--- config.mk ---
export PLATFORM = asap7
export DESIGN_NAME = sobel_frame_ctrl
export DESIGN_NICKNAME = d
export VERILOG_FILES = /design/src/rtl/sobel_frame_ctrl.sv
export SDC_FILE = /design/constraint.sdc
export NUM_CORES = 1
export LEC_CHECK = 0
export ABC_AREA = 1
export BUFFER_PORTS_ARGS = -buffer_cell BUFx2_ASAP7_75t_R
export CORE_ASPECT_RATIO = 0.8
export CORE_MARGIN = 1.5
export CORE_UTILIZATION = 40
export CORNER = BC
export CTS_CLUSTER_SIZE = 14
export DETAILED_ROUTE_END_ITERATION = 16
export RECOVER_POWER = 25
export SETUP_SLACK_MARGIN = 2.0
export SLEW_MARGIN = 5
export SYNTH_ARGS = -nofsm -noshare
export SYNTH_HDL_FRONTEND = slang
export SYNTH_SLANG_ARGS = --single-unit
--- constraint.sdc ---
# times in ps, capacitances in fF
create_clock -name clock -period 230 [get_ports clock]
set_input_delay 11.5 -clock clock [delete_from_list [all_inputs] [get_ports clock]]
set_output_delay 11.5 -clock clock [all_outputs]
set_load 5 [all_outputs]
--- src/rtl/sobel_frame_ctrl.sv ---
// Frame sequencer for the 3x3 Sobel line-buffer datapath: primes the window,
// paces shift/emit pairs, flushes the tail with zeros and masks border outputs.
module sobel_frame_ctrl #(
    parameter int IMG_WIDTH  = 720,
    parameter int IMG_HEIGHT = 540,
    parameter int DWIDTH     = 8
) (
    input  logic              clock,
    input  logic              reset,
    output logic              in_rd_en,
    input  logic [DWIDTH-1:0] in_dout,
    input  logic              in_empty,
    output logic              win_shift,
    output logic [DWIDTH-1:0] win_din,
    input  logic [DWIDTH-1:0] grad,
    output logic              out_wr_en,
    output logic [DWIDTH-1:0] out_din,
    input  logic              out_full,
    output logic              busy,
    output logic              frame_done
);
    localparam int NPIX = IMG_WIDTH * IMG_HEIGHT;
    localparam int ICW  = $clog2(NPIX + 1);
    localparam int FCW  = $clog2(IMG_WIDTH + 2);
    localparam int XW   = $clog2(IMG_WIDTH);
    localparam int YW   = $clog2(IMG_HEIGHT + 1);

    localparam logic [ICW-1:0] PRIME_LAST = ICW'(IMG_WIDTH);
    localparam logic [ICW-1:0] IN_LAST    = ICW'(NPIX);
    localparam logic [FCW-1:0] FL_LAST    = FCW'(IMG_WIDTH + 1);
    localparam logic [XW-1:0]  X_LAST     = XW'(IMG_WIDTH - 1);
    localparam logic [YW-1:0]  Y_LAST     = YW'(IMG_HEIGHT - 1);

    typedef enum logic [2:0] {
        S_IDLE, S_PRIME, S_RUN, S_EMIT, S_FLUSH, S_FLUSH_EMIT, S_DONE
    } state_t;

    state_t         state;
    logic [ICW-1:0] in_cnt;
    logic [FCW-1:0] fl_cnt;
    logic [XW-1:0]  out_x;
    logic [YW-1:0]  out_y;
    logic           border;

    always_comb begin
        in_rd_en  = 1'b0;
        win_shift = 1'b0;
        out_wr_en = 1'b0;
        win_din   = '0;
        if (!reset) begin
            case (state)
                S_IDLE, S_PRIME, S_RUN: begin
                    in_rd_en  = !in_empty;
                    win_shift = !in_empty;
                    win_din   = in_dout;
                end
                S_FLUSH:               win_shift = 1'b1;
                S_EMIT, S_FLUSH_EMIT:  out_wr_en = !out_full;
                default:               ;
            endcase
        end
        // Wrapped/stale window contents only ever land on these positions.
        border  = (out_x == '0) || (out_x == X_LAST) || (out_y == '0) || (out_y == Y_LAST);
        out_din = (reset || border) ? '0 : grad;
    end

    always_ff @(posedge clock or posedge reset) begin
        if (reset) begin
            state      <= S_IDLE;
            in_cnt     <= '0;
            fl_cnt     <= '0;
            out_x      <= '0;
            out_y      <= '0;
            busy       <= 1'b0;
            frame_done <= 1'b0;
        end else begin
            frame_done <= 1'b0;
            case (state)
                S_IDLE: if (!in_empty) begin
                    in_cnt <= ICW'(1);
                    busy   <= 1'b1;
                    state  <= S_PRIME;
                end
                S_PRIME: if (!in_empty) begin
                    in_cnt <= in_cnt + 1'b1;
                    if (in_cnt == PRIME_LAST) state <= S_RUN;
                end
                S_RUN: if (!in_empty) begin
                    in_cnt <= in_cnt + 1'b1;
                    state  <= S_EMIT;
                end
                S_EMIT: if (!out_full) state <= (in_cnt < IN_LAST) ? S_RUN : S_FLUSH;
                S_FLUSH: begin
                    fl_cnt <= fl_cnt + 1'b1;
                    state  <= S_FLUSH_EMIT;
                end
                S_FLUSH_EMIT: if (!out_full) begin
                    if (fl_cnt < FL_LAST) begin
                        state <= S_FLUSH;
                    end else begin
                        state      <= S_DONE;
                        frame_done <= 1'b1;
                    end
                end
                S_DONE: begin
                    in_cnt <= '0;
                    fl_cnt <= '0;
                    out_x  <= '0;
                    out_y  <= '0;
                    busy   <= 1'b0;
                    state  <= S_IDLE;
                end
                default: state <= S_IDLE;
            endcase
            // Output position follows every write, in both emit phases.
            if (out_wr_en) begin
                if (out_x == X_LAST) begin
                    out_x <= '0;
                    out_y <= out_y + 1'b1;
                end else begin
                    out_x <= out_x + 1'b1;
                end
            end
        end
    end
endmodule

## Word-level counts from Yosys, hierarchy flattened

Cells that the tools add are included.
Widths: inputs -> output; s select.

- Input bits: 20
- Bits in registers: 54
- Output and inout bits: 21
- Word-level logic and storage cells: 81

- Mux-type cells: 33
- Add/subtract/negate cells: 4
- Reductions and logical operators: 19
- Magnitude comparators: 2
- Equality and inequality tests: 16

Operators by type and width:

| kind | number |
|---|---|
| $mux 10 | 6 |
| $pmux 19 s3 | 1 |
| $mux 19 | 2 |
| $add 10x1->10 const B | 3 |
| $mux 8 | 3 |
| $mux 3 | 7 |
| $eq 10x10->1 const B | 2 |
| $logic_not 10->1 | 2 |
| $pmux 10 s2 | 1 |
| $add 19x1->19 const B | 1 |
| $eq 19x10->1 const B | 1 |
| $lt 19x19->1 const B | 1 |
| $pmux 3 s6 | 1 |
| $ne 2x2->1 const B | 7 |
| $lt 10x10->1 const B | 1 |
| $eq 3x3->1 const B | 3 |
| $mux 1 | 9 |
| $eq 3x2->1 const B | 2 |
| $reduce_and 6->1 | 1 |
| $reduce_bool 2->1 | 3 |
| $logic_or 1x1->1 | 4 |
| $pmux 1 s2 | 2 |
| $reduce_or 2->1 | 2 |
| $eq 3x1->1 const B | 1 |
| 7 further kinds | 8 |

## Longest topological paths before layout

Gate-level depths: netlist (run 1).

- Depth after elaboration: 6
- Mapped depth: 10
- Depth with buffers taken out: 9

## Worst setup path before layout (run 1)

OpenSTA, ideal clock, no wires.

- Path kind: register -> register
- Start point: reg state[1]
- End point: reg out_x[6]
- Arrival time: 206.2 ps
- Library setup time: 15.2 ps
- Cell stages (with the launch flop): 10
- Setup slack: 8.6 ps
- Path buffers: 0
- Period minus slack after synthesis: 221.4 ps
- Required time: 214.8 ps
- Path through: DFFASRHQNx1 INVx2 NOR2x1 NAND2x1 AOI21x1 NAND2x1 NAND2x1 INVx1 NAND2x1 AOI21x1

- Longest elaborated chain between the ends: 5
- Elaborated cells between the ends (all ways): 8
- Those cells by class: eq/ne: 3; mux: 3; reduce/logical: 2

RTL lines:

| element | RTL line | source |
|---|---|---|
| from (decl) | 38 | `state_t state;` |
| from (signal assigned) | 92 | `S_EMIT: if (!out_full) state <= (in_cnt < IN_LAST) ? S_RUN : S_FLUSH;` |
| $eq 3x3->1 / $eq 3x2->1 (equally long branches) | 51 | `case (state)` |
| $reduce_or 2->1 | 51 |  |
| $mux 1 | 51 |  |
| $mux 1 | 50 | `if (!reset) begin` |
| $mux 10 / $reduce_bool 2->1 (equally long branches) | n/a |  |
| to (signal assigned) | 121 | `out_x <= out_x + 1'b1;` |
| to (decl) | 41 | `logic [XW-1:0] out_x;` |

Parallel ways exist; a longest one is shown, timed or not.
A chain may end at the register's enable or synchronous reset.

## Worst setup path after layout (run 1)

- Start point: reg out_x[2]
- End point: out out_din[0]

- Longest elaborated chain between the ends: 6
- Elaborated cells between the ends (all ways): 7
- Those cells by class: eq/ne: 1; mux: 1; reduce/logical: 5

RTL lines:

| element | RTL line | source |
|---|---|---|
| $eq 10x10->1 / $logic_not 10->1 (equally long branches) | 63 | `border = (out_x == '0) \|\| (out_x == X_LAST) \|\| (out_y == '0) \|\| (out_y == Y_LAST);` |
| $logic_or 1x1->1 * (3 in series) | 63 |  |
| $logic_or 1x1->1 * | 64 | `out_din = (reset \|\| border) ? '0 : grad;` |
| $mux 8 * | 64 |  |
| to (decl) | 17 | `output logic [DWIDTH-1:0] out_din,` |

Every way passes the cells marked *; elsewhere a longest branch is shown, timed or not.

==> flow_metrics.py, run 1 <==
metrics = {
    "clock_tree": {
        "cts.sinks": 54,
        "cts-htree-levels": 2,
        "cts.root.buffer_cell": "BUFx4",
        "cts_made_buffers": 5,
        "max-clock-path-buffers": 2,
        "insertion_delay_ps": 45,
        "worst_setup_hold_path_clk_slew_ps": 23,
        "tritoncts": "built",
    },
    "route": {
        "vias_per_cell": 6.16,
        "wl_per_cell_um": 1.62,
        "dr.pass1.iters": 3,
        "antenna_violating_nets_post_route": 0,
        "totalWireLength_mm": 1.02,
        "detailedRoute.firstIterationViolations": 125,
        "drc": 0,
        "vias": 3894,
    },
    "worst_setup_path": {
        "worst_setup_path_endpoint": "out_din[0]",
        "critPathLaunch": "out_x[2]",
        "worst_r2r_endpoint": "in_cnt[12]",
        "setup.worst_path.end_class": "output pin",
        "data_arrival_time_at_the_worst_slack_endpoint_ps": 216,
        "startpoint_types": "flop",
        "cp_data_required_time_ps": 219,
        "critical_path_peak_fanout": 8,
        "r2r_cells": 9,
        "worstSetupPathType": "flop to output pin",
        "critical_path.reg2reg.startpoint": "state[0]",
        "timing.reg2reg.setup_slack_ps": 10,
    },
    "power_and_ir_drop": {
        "power.clock.fraction_pct": 16.9,
        "power_frac_seq_pct": 27.8,
        "internal_power_component_mw": 0.583,
        "sw_frac_of_total_pct": 45.4,
        "ir_worst_vdd_mv": 4.74,
        "power.switching_mw": 0.485,
        "leakagePower_nw": 36.3,
        "power.density_nw_per_um2": 16100,
        "combinationalPowerShare_pct": 55.3,
    },
    "placement": {
        "io_buffers": 40,
        "detailedPlace.worstSlack_ps": 12.4,
        "place_area_um2": 62.5,
        "detailed_place_hpwl_um": 794,
        "gp_weighted_congestion": 0.553,
        "post-place-cells": 597,
    },
    "floorplan": {
        "core-area_um2": 133,
        "top_level_ports": 41,
        "dieHeight_um": 13.4,
        "num_rows": 38,
        "initial_core_util_pct": 40.5,
        "chipWidth_um": 16.0,
        "fp.dieArea_um2": 214,
    },
    "job": {
        "max_cap_viol_count": 0,
    },
    "sta": {
        "final_max_slew_viol_count": 0,
        "setup_repair_after_global_routing_missed_its_margin": "yes",
        "timing_hold_violations_final": 0,
        "holdWs_ps": 6.20,
        "finClkSkew_ps": 4.06,
        "layout_worst_path_cycle_share_pct": 98.8,
        "final_worst_path_setup_slack_ps": 2.74,
        "min_period_ps": 227,
        "slew_headroom_pct": 78.1,
        "worst_pin_slew_ps": 69.9,
        "fmaxAchievable_ghz": 4.40,
        "final_count_of_negative_setup_slack_endpoints": 0,
    },
    "layout": {
        "drive_gt1_share_pct": 29.7,
        "syn_to_final_growth_pct": 23.3,
        "design_area_um2": 66.4,
        "fin_util_pct": 50.0,
        "finish.net_count": 575,
        "antenna-diode-count": 0,
        "stdcell_count": 632,
    },
    "global_routing": {
        "first_pass_grt_wire_length_mm": 1.71,
        "grt_max_degree": 53,
        "total_overflow_reported_by_the_global_router": 0,
        "grt_usage_pct": 5.93,
        "number_of_global_route_vias_before_repair": 3698,
    },
    "synth": {
        "dominantRegCellSynth": "DFFASRHQNx1",
        "postSynthCellCount": 417,
        "synth_largest_area_cell": "DFFASRHQNx1",
        "mappedNetlistArea_um2": 53.9,
        "post-synth-top-area-fraction_pct": 38.0,
        "synth.lib_cells_used.distinct": 33,
        "synthArstFlopShare_pct": 100,
        "synthesis_stage_register_bit_count": 54,
        "seq_area_frac_synth_pct": 38.0,
        "synth.area.top_cells": "DFFASRHQNx1 38%, NAND2x1 10%, NOR2x1 7.1%",
        "ys_top_cells_by_count": "62 x INVx1, 62 x NAND2x1, 54 x DFFASRHQNx1",
        "yosysWarnings": 1,
        "post_synth.cell_area_avg_um2": 0.129,
    },
    "outcome": {
        "outcome": "finished clean",
    },
    "hold_path": {
        "min-delay-path-class": "input pin to flop",
    },
}
-- power by group through the flow --
stage	Clock [mW]	Sequential, mW	Combinational (mW)
after global routing	0.196	0.300	0.617
after CTS	0.186	0.297	0.571
final	0.181	0.297	0.590
after detailed placement	0	0.308	0.506
after floorplan	0	0.310	0.407
after global placement	0	0.308	0.503
-- worst min-delay path by stage --
stage | start | end | slack, ps | depth (start not counted)
detailed placement | reset | out_y[4] | 22 | 2
floorplan | out_full | state[2] | 14 | 2
CTS | in_empty | state[1] | 6 | 5
global placement | reset | out_x[7] | 22 | 2
finish | out_full | state[1] | 6 | 5
global route | out_full | state[1] | 6 | 5
-- cells in the final DEF (no fill, tap or decap), drive strengths merged --
cell,synthesis,final
AND2,22,22
AND3,24,24
AND4,7,7
AO21,17,17
AO22,3,3
AO32,8,8
AOI21,18,18
AOI211,2,2
AOI22,1,1
BUF,8,92
DFFASRHQN,54,54
INV,66,68
NAND2,63,63
NAND3,9,9
NOR2,48,48
NOR3,9,9
OA21,17,17
OA211,1,1
OAI21,18,18
OAI22,2,2
OR2,5,5
OR3,3,3
OR4,4,4
OR5,1,1
TIEHI,1,54
XOR2,6,6
-- area by class of cell --
| class | count | area [um^2] |
|---|---|---|
| fill | 690 | 66.5 |
| multi-input combinational | 288 | 29.9 |
| sequential | 54 | 20.5 |
| timing repair buffer | 86 | 7.65 |
| inverter | 66 | 3.05 |
| tie | 54 | 2.36 |
| tap | 76 | 2.22 |
| clock buffer | 6 | 0.583 |
| clock inverter | 2 | 0.160 |
-- logic make-up (layout without fill, tap and decap cells) --
group,Yosys count,in the layout,synth area share (%)
buffers and inverters,74,160,6.98
and+or+nand+nor,195,195,35.2
other,1,54,0.0812
xor gates and xnor gates,6,6,1.79
AOI/OAI and AO/OA,87,87,17.9
DFF,54,54,38.0
-- routing by layer --
layer  vias up  routed length [um]  track usage (%)
M1        1577                   -                -
M2        2167                 444             14.0
M3         122                 503             12.1
M4          28                  46             1.39
M5           0                  29             1.32
M6           0                   0                0
M7           -                   0                0
-- repair_timing --
action / CTS / global route
gates cloned: 0 / 0
setup endpoints to repair: 17 / 18
pin swaps: 14 / 2
setup buffers: 16 / 4
endpoints found under the hold margin: 16 / 0
hold buffers: 7 / 0
resized for setup: 29 / 4
-- registers in the layout, indices dropped and copies added (netlist names) --
signal      count
fl_cnt         10
frame_done      1
state           3
out_y          10
busy            1
out_x          10
in_cnt         19
-- critical path, cell delays in order, from the launching register on --
cell and delay (ps):
DFFASRHQNx1 48, BUFx3 17, NAND2x1 6, OR5x1 34, NAND2x1 15, NOR2x2 15, AND2x2 19, BUFx6f 14
-- stage by stage --
stage | TNS, ps | power (mW)
5_1_grt | -43.0 | 1.11
4_1_cts | -29.9 | 1.05
2_1_floorplan | 0 | 0.717
3_5_place_dp | 0 | 0.815
6_report | 0 | 1.07
3_3_place_gp | 0 | 0.810
(Power assumes the default switching activity.)
==> inputs of run 2 (changes only) <==
- CORE_ASPECT_RATIO: 0.8 -> 1.75
- TNS_END_PERCENT: not set -> 1
==> run 2 against run 1 <==
- total power fell by 2.4%
- maximum frequency rose by 0.46%
- clock-buffer cell count did not move
- first-iteration DRC count fell by 15%
- via count fell by 0.98%
- cell count rose by 4.6%
- core utilization rose by 0.31 points
- worst hold slack got worse by 1.5 ps
- highest routed layer unchanged
- design area barely moved
==> flow_metrics.py, run 2 (same netlist as run 1, synthesis figures left out) <==
metrics = {
    "worst_setup_path": {
        "startpoint_types": "flop",
        "critical_path.reg2reg.startpoint": "state[0]",
        "worstSetupPathType": "flop to output pin",
        "cp_cell_sequence": "BUFx3, NAND2x1, OR5x1, NAND2x1, NOR2x2, AND2x2, BUFx4f",
        "timing.reg2reg.setup_slack_ps": 11,
        "critical_path_peak_fanout": 8,
        "timing.critical_path.max_delay_family": "simple AND/OR/NAND/NOR gates",
        "cp_data_required_time_ps": 219,
        "data_arrival_time_at_the_worst_slack_endpoint_ps": 215,
        "worst_r2r_endpoint": "out_x[0]",
        "worst_path_largest_cell_delay_ps": 48,
        "setup.worst_path.end_class": "output pin",
        "worst_path_most_repeated_cell": "NAND2x1",
        "cp_num_buf_inv": 2,
        "r2r_cells": 9,
        "timing.critical_path.slowest_stage_cell": "DFFASRHQNx1",
    },
    "placement": {
        "place_area_um2": 63.5,
        "post-place-cells": 633,
        "gp_weighted_congestion": 0.535,
        "detailed_place_hpwl_um": 887,
        "io_buffers": 40,
    },
    "global_routing": {
        "first_pass_grt_wire_length_mm": 1.82,
        "grt_usage_pct": 6.41,
        "grt_util_m3_pct": 15.8,
        "total_overflow_reported_by_the_global_router": 0,
        "grt_max_degree": 44,
        "m2_usage_pct": 11.7,
        "grt.busiest_layer": "M3",
        "gr-usage-m4_pct": 1.48,
        "number_of_global_route_vias_before_repair": 3808,
    },
    "clock_tree": {
        "tritoncts": "built",
        "cts_made_buffers": 5,
        "max-clock-path-buffers": 2,
        "cts.sinks": 54,
        "insertion_delay_ps": 46,
        "cts.root.buffer_cell": "BUFx4",
        "worst_setup_hold_path_clk_slew_ps": 25,
        "cts-htree-levels": 2,
    },
    "hold_path": {
        "min-delay-path-class": "input pin to flop",
        "hold_depth": 5,
        "hold-path-endpoint": "state[1]",
        "min_from": "out_full",
    },
    "power_and_ir_drop": {
        "ir_worst_vdd_mv": 6.30,
        "sw_frac_of_total_pct": 45.6,
        "internal_power_component_mw": 0.566,
        "power.density_nw_per_um2": 15700,
        "power.switching_mw": 0.475,
        "power_frac_seq_pct": 28.5,
        "leakagePower_nw": 35.0,
        "combinationalPowerShare_pct": 54.2,
        "power.clock.fraction_pct": 17.3,
    },
    "sta": {
        "holdWs_ps": 4.74,
        "final_count_of_negative_setup_slack_endpoints": 0,
        "final_max_slew_viol_count": 0,
        "layout_worst_path_cycle_share_pct": 98.4,
        "finClkSkew_ps": 4.42,
        "setup_repair_after_global_routing_missed_its_margin": "yes",
        "worst_pin_slew_ps": 66.0,
        "fmaxAchievable_ghz": 4.42,
        "timing_hold_violations_final": 0,
        "slew_headroom_pct": 79.4,
        "min_period_ps": 226,
    },
    "route": {
        "totalWireLength_mm": 1.12,
        "dr.pass1.iters": 2,
        "wl_per_cell_um": 1.70,
        "vias_per_cell": 5.83,
        "antenna_violating_nets_post_route": 0,
        "drc": 0,
        "vias": 3856,
        "detailedRoute.firstIterationViolations": 106,
    },
    "layout": {
        "finish.net_count": 568,
        "nFillCells": 745,
        "layout.cells.most_common": "NAND2x1",
        "antenna-diode-count": 0,
        "stdcell_count": 661,
        "mostFrequentLayoutCells": "62 x NAND2x1, 60 x INVx1, 54 x DFFASRHQNx1, 54 x TIEHIx1, 43 x NOR2x1",
        "largest_register": "in_cnt",
        "fin_util_pct": 50.3,
        "design_area_um2": 66.5,
        "number_of_flip_flops_under_the_largest_register_name": 19,
        "syn_to_final_growth_pct": 23.4,
        "drive_gt1_share_pct": 27.9,
    },
    "floorplan": {
        "fp.dieArea_um2": 216,
        "core-area_um2": 132,
        "chipWidth_um": 11.8,
        "dieHeight_um": 18.4,
        "top_level_ports": 41,
        "initial_core_util_pct": 40.7,
        "num_rows": 56,
    },
    "outcome": {
        "outcome": "finished clean",
    },
    "job": {
        "max_cap_viol_count": 0,
    },
}
==> run 2: layout make-up <==
class / count / area [um^2] / area share, %
multi-input combinational: 288 / 29.7 / 44.6
sequential: 54 / 20.5 / 30.8
timing repair buffer: 79 / 6.94 / 10.4
tap: 112 / 3.27 / 4.91
inverter: 66 / 3.02 / 4.54
tie: 54 / 2.36 / 3.55
clock buffer: 6 / 0.583 / 0.877
clock inverter: 2 / 0.160 / 0.241
==> run 2: stage by stage <==
step | power [mW] | worst slack (ps) | setup TNS [ps]
floorplan | 0.717 | 8.58 | 0
global placement | 0.817 | 11.9 | 0
detailed placement | 0.820 | 9.81 | 0
CTS | 1.04 | -2.54 | -12.4
global route | 1.08 | -4.90 | -29.9
finish | 1.04 | 3.79 | 0
==> run 2: what timing repair did <==
item                       4_1_cts  5_1_grt
hold endpoints to repair        37        1
pin swaps                       10        0
hold buffers                     5        1
setup endpoints to repair       17       17
gates resized for setup         21        5
setup buffers                   14        0
==> run 2: layer usage <==
metal  up-vias  routed length (um)  part of all wire, %
M1        1564                   -                    -
M2        2149                 369                   33
M3         129                 666                   59
M4          14                  65                  5.8
M5           0                  21                  1.9
M6           0                   0                    0
M7           -                   0                    0
==> run 2: worst max path at each step <==
stage	start	end	cells past startpoint
5_1_grt	out_x[0]	out_din[0]	7
6_report	out_x[0]	out_din[0]	7
2_1_floorplan	state[1]	out_x[6]	9
3_5_place_dp	state[2]	in_cnt[18]	9
3_3_place_gp	state[2]	in_cnt[18]	9
4_1_cts	out_x[0]	out_din[0]	7
==> run 2: power groups by stage <==
| stage | registers [mW] | logic [mW] | clock network [mW] |
|---|---|---|---|
| final | 0.297 | 0.564 | 0.181 |
| after global routing | 0.299 | 0.589 | 0.193 |
| after CTS | 0.297 | 0.562 | 0.184 |
| after detailed placement | 0.312 | 0.508 | 0 |
| after global placement | 0.311 | 0.506 | 0 |
| after floorplan | 0.310 | 0.407 | 0 |
==> run 2: worst register-to-register path, stage delays in order, from the launching register on <==
cell and delay (ps):
DFFASRHQNx1 55, BUFx3 20, NOR2x1 10, NAND2x1 19, AOI21x1 17, BUFx6f 20, NOR2x1 24, INVx1 21
NOR2x1 10, AO21x1 13
==> inputs of run 3 (changes only) <==
- PLACE_DENSITY: not set -> 0.62
==> run 3 against run 2 <==
- clock skew down 0.38 ps
- sequential cell count unchanged
- critical endpoint is now out_din[5]
- maximum frequency up 0.92%
- sequential share of layout area down 0.22 points
- setup slack better by 2.1 ps
- largest cell class unchanged
- total power up 4.4%
==> flow_metrics.py, run 3 (same netlist as run 1, synthesis figures left out) <==
metrics = {
    "route": {
        "m2_length_um": 358,
        "drc": 0,
        "detailroute.wirelength.m4_um": 53,
        "totalWireLength_mm": 1.09,
        "dr.pass1.iters": 4,
        "antenna_violating_nets_post_route": 0,
        "wl_per_cell_um": 1.65,
        "detailedRoute.firstIterationViolations": 127,
        "vias": 3876,
        "vias_per_cell": 5.86,
        "wl_m3_um": 649,
    },
    "clock_tree": {
        "cts.root.buffer_cell": "BUFx4",
        "tritoncts": "built",
        "insertion_delay_ps": 45,
        "cts-htree-levels": 2,
        "cts.sinks": 54,
        "max-clock-path-buffers": 2,
        "worst_setup_hold_path_clk_slew_ps": 23,
        "cts_made_buffers": 5,
    },
    "sta": {
        "worst_pin_slew_ps": 104,
        "holdWs_ps": 0.836,
        "slew_headroom_pct": 67.3,
        "finClkSkew_ps": 4.04,
        "timing_hold_violations_final": 0,
        "setup_repair_after_global_routing_missed_its_margin": "yes",
        "fmaxAchievable_ghz": 4.46,
        "final.setup.tns_ps": 0,
        "final_count_of_negative_setup_slack_endpoints": 0,
        "min_period_ps": 224,
        "layout_worst_path_cycle_share_pct": 97.5,
        "final_max_slew_viol_count": 0,
    },
    "worst_setup_path": {
        "cp_data_required_time_ps": 219,
        "worst_r2r_endpoint": "out_x[9]",
        "timing.reg2reg.setup_slack_ps": 16,
        "critical_path_peak_fanout": 8,
        "r2r_cells": 9,
        "startpoint_types": "flop",
        "data_arrival_time_at_the_worst_slack_endpoint_ps": 213,
        "worstSetupPathType": "flop to output pin",
        "setup.worst_path.end_class": "output pin",
        "critical_path.reg2reg.startpoint": "state[0]",
    },
    "power_and_ir_drop": {
        "power.density_nw_per_um2": 16200,
        "p_total_mw": 1.09,
        "ir_worst_vdd_mv": 6.35,
        "leakagePower_nw": 35.8,
    },
    "placement": {
        "io_buffers": 40,
        "detailed_place_hpwl_um": 854,
        "gp_weighted_congestion": 0.544,
    },
    "global_routing": {
        "grt_max_degree": 65,
        "first_pass_grt_wire_length_mm": 1.80,
        "grt_usage_pct": 6.30,
        "number_of_global_route_vias_before_repair": 3800,
        "total_overflow_reported_by_the_global_router": 0,
    },
    "layout": {
        "drive_gt1_share_pct": 28.2,
        "nFillCells": 716,
        "sequential_cell_area_um2": 20.5,
        "finish.net_count": 568,
        "antenna-diode-count": 0,
        "layout.cells.most_common": "NAND2x1",
        "multi_input_comb_area_um2": 29.8,
        "largest_register": "in_cnt",
        "mostFrequentLayoutCells": "62 x NAND2x1, 58 x INVx1, 54 x DFFASRHQNx1, 54 x TIEHIx1, 43 x NOR2x1",
        "number_of_flip_flops_under_the_largest_register_name": 19,
        "fin_util_pct": 50.6,
        "syn_to_final_growth_pct": 24.3,
    },
    "floorplan": {
        "top_level_ports": 41,
        "initial_core_util_pct": 40.7,
        "fp.dieArea_um2": 216,
        "core-area_um2": 132,
        "dieHeight_um": 18.4,
        "num_rows": 56,
        "chipWidth_um": 11.8,
    },
    "outcome": {
        "outcome": "finished clean",
    },
    "hold_path": {
        "min-delay-path-class": "input pin to async pin",
    },
    "job": {
        "max_cap_viol_count": 0,
    },
}
run 3: worst max path at each step:
| stage | slack (ps) | startpoint | end | depth (start not counted) |
|---|---|---|---|---|
| CTS | 4 | out_x[7] | out_din[5] | 7 |
| finish | 6 | out_x[0] | out_din[5] | 7 |
| global route | -4 | out_x[1] | out_din[4] | 7 |
| floorplan | 9 | state[1] | out_x[6] | 9 |
| global placement | 12 | state[2] | in_cnt[18] | 9 |
| detailed placement | 10 | state[2] | in_cnt[18] | 9 |
run 3: what timing repair did:
item | 4_1_cts | 5_1_grt
hold buffers | 5 | 0
endpoints found under the hold margin | 52 | 0
pin swaps | 12 | 1
setup endpoints to repair | 17 | 16
setup buffers | 14 | 0
resized for setup | 24 | 6
run 3: cell type report:
class	count	area share [%]
clock buffer	7	1.37
multi-input combinational	288	44.5
timing repair buffer	79	10.5
tap	112	4.88
tie	54	3.53
sequential	54	30.6
inverter	66	4.55
clock inverter	1	0.131
run 3: critical path, stage by stage, from the launching register on:
cell         delay (ps)
DFFASRHQNx1          48
BUFx3                17
NAND2x1               7
OR5x1                34
NAND2x1              13
NOR2x2               14
AND2x2               18
BUFx4f               15
run 3: where the power goes:
part	total [mW]	switching, mW	internal [mW]
logic	0.568	0.332	0.237
clock network	0.222	0.118	0.104
registers	0.297	0.0306	0.266
total	1.09	0.480	0.607
run 3: stage by stage:
| step | worst slack (ps) | instances | cell area, um^2 |
|---|---|---|---|
| 2_1_floorplan | 8.58 | 470 | 56.2 |
| 3_3_place_gp | 12.0 | 634 | 63.5 |
| 3_5_place_dp | 10.1 | 634 | 63.5 |
| 4_1_cts | 3.92 | 661 | 66.8 |
| 5_1_grt | -3.71 | 661 | 67.0 |
| 6_report | 5.85 | 661 | 67.0 |
run 3: layer usage:
metal	track usage (%)	share of wire [%]
M6	0	0
M3	15.4	60
M5	1.40	2.6
M7	0	0
M4	1.08	4.9
M2	12.1	33
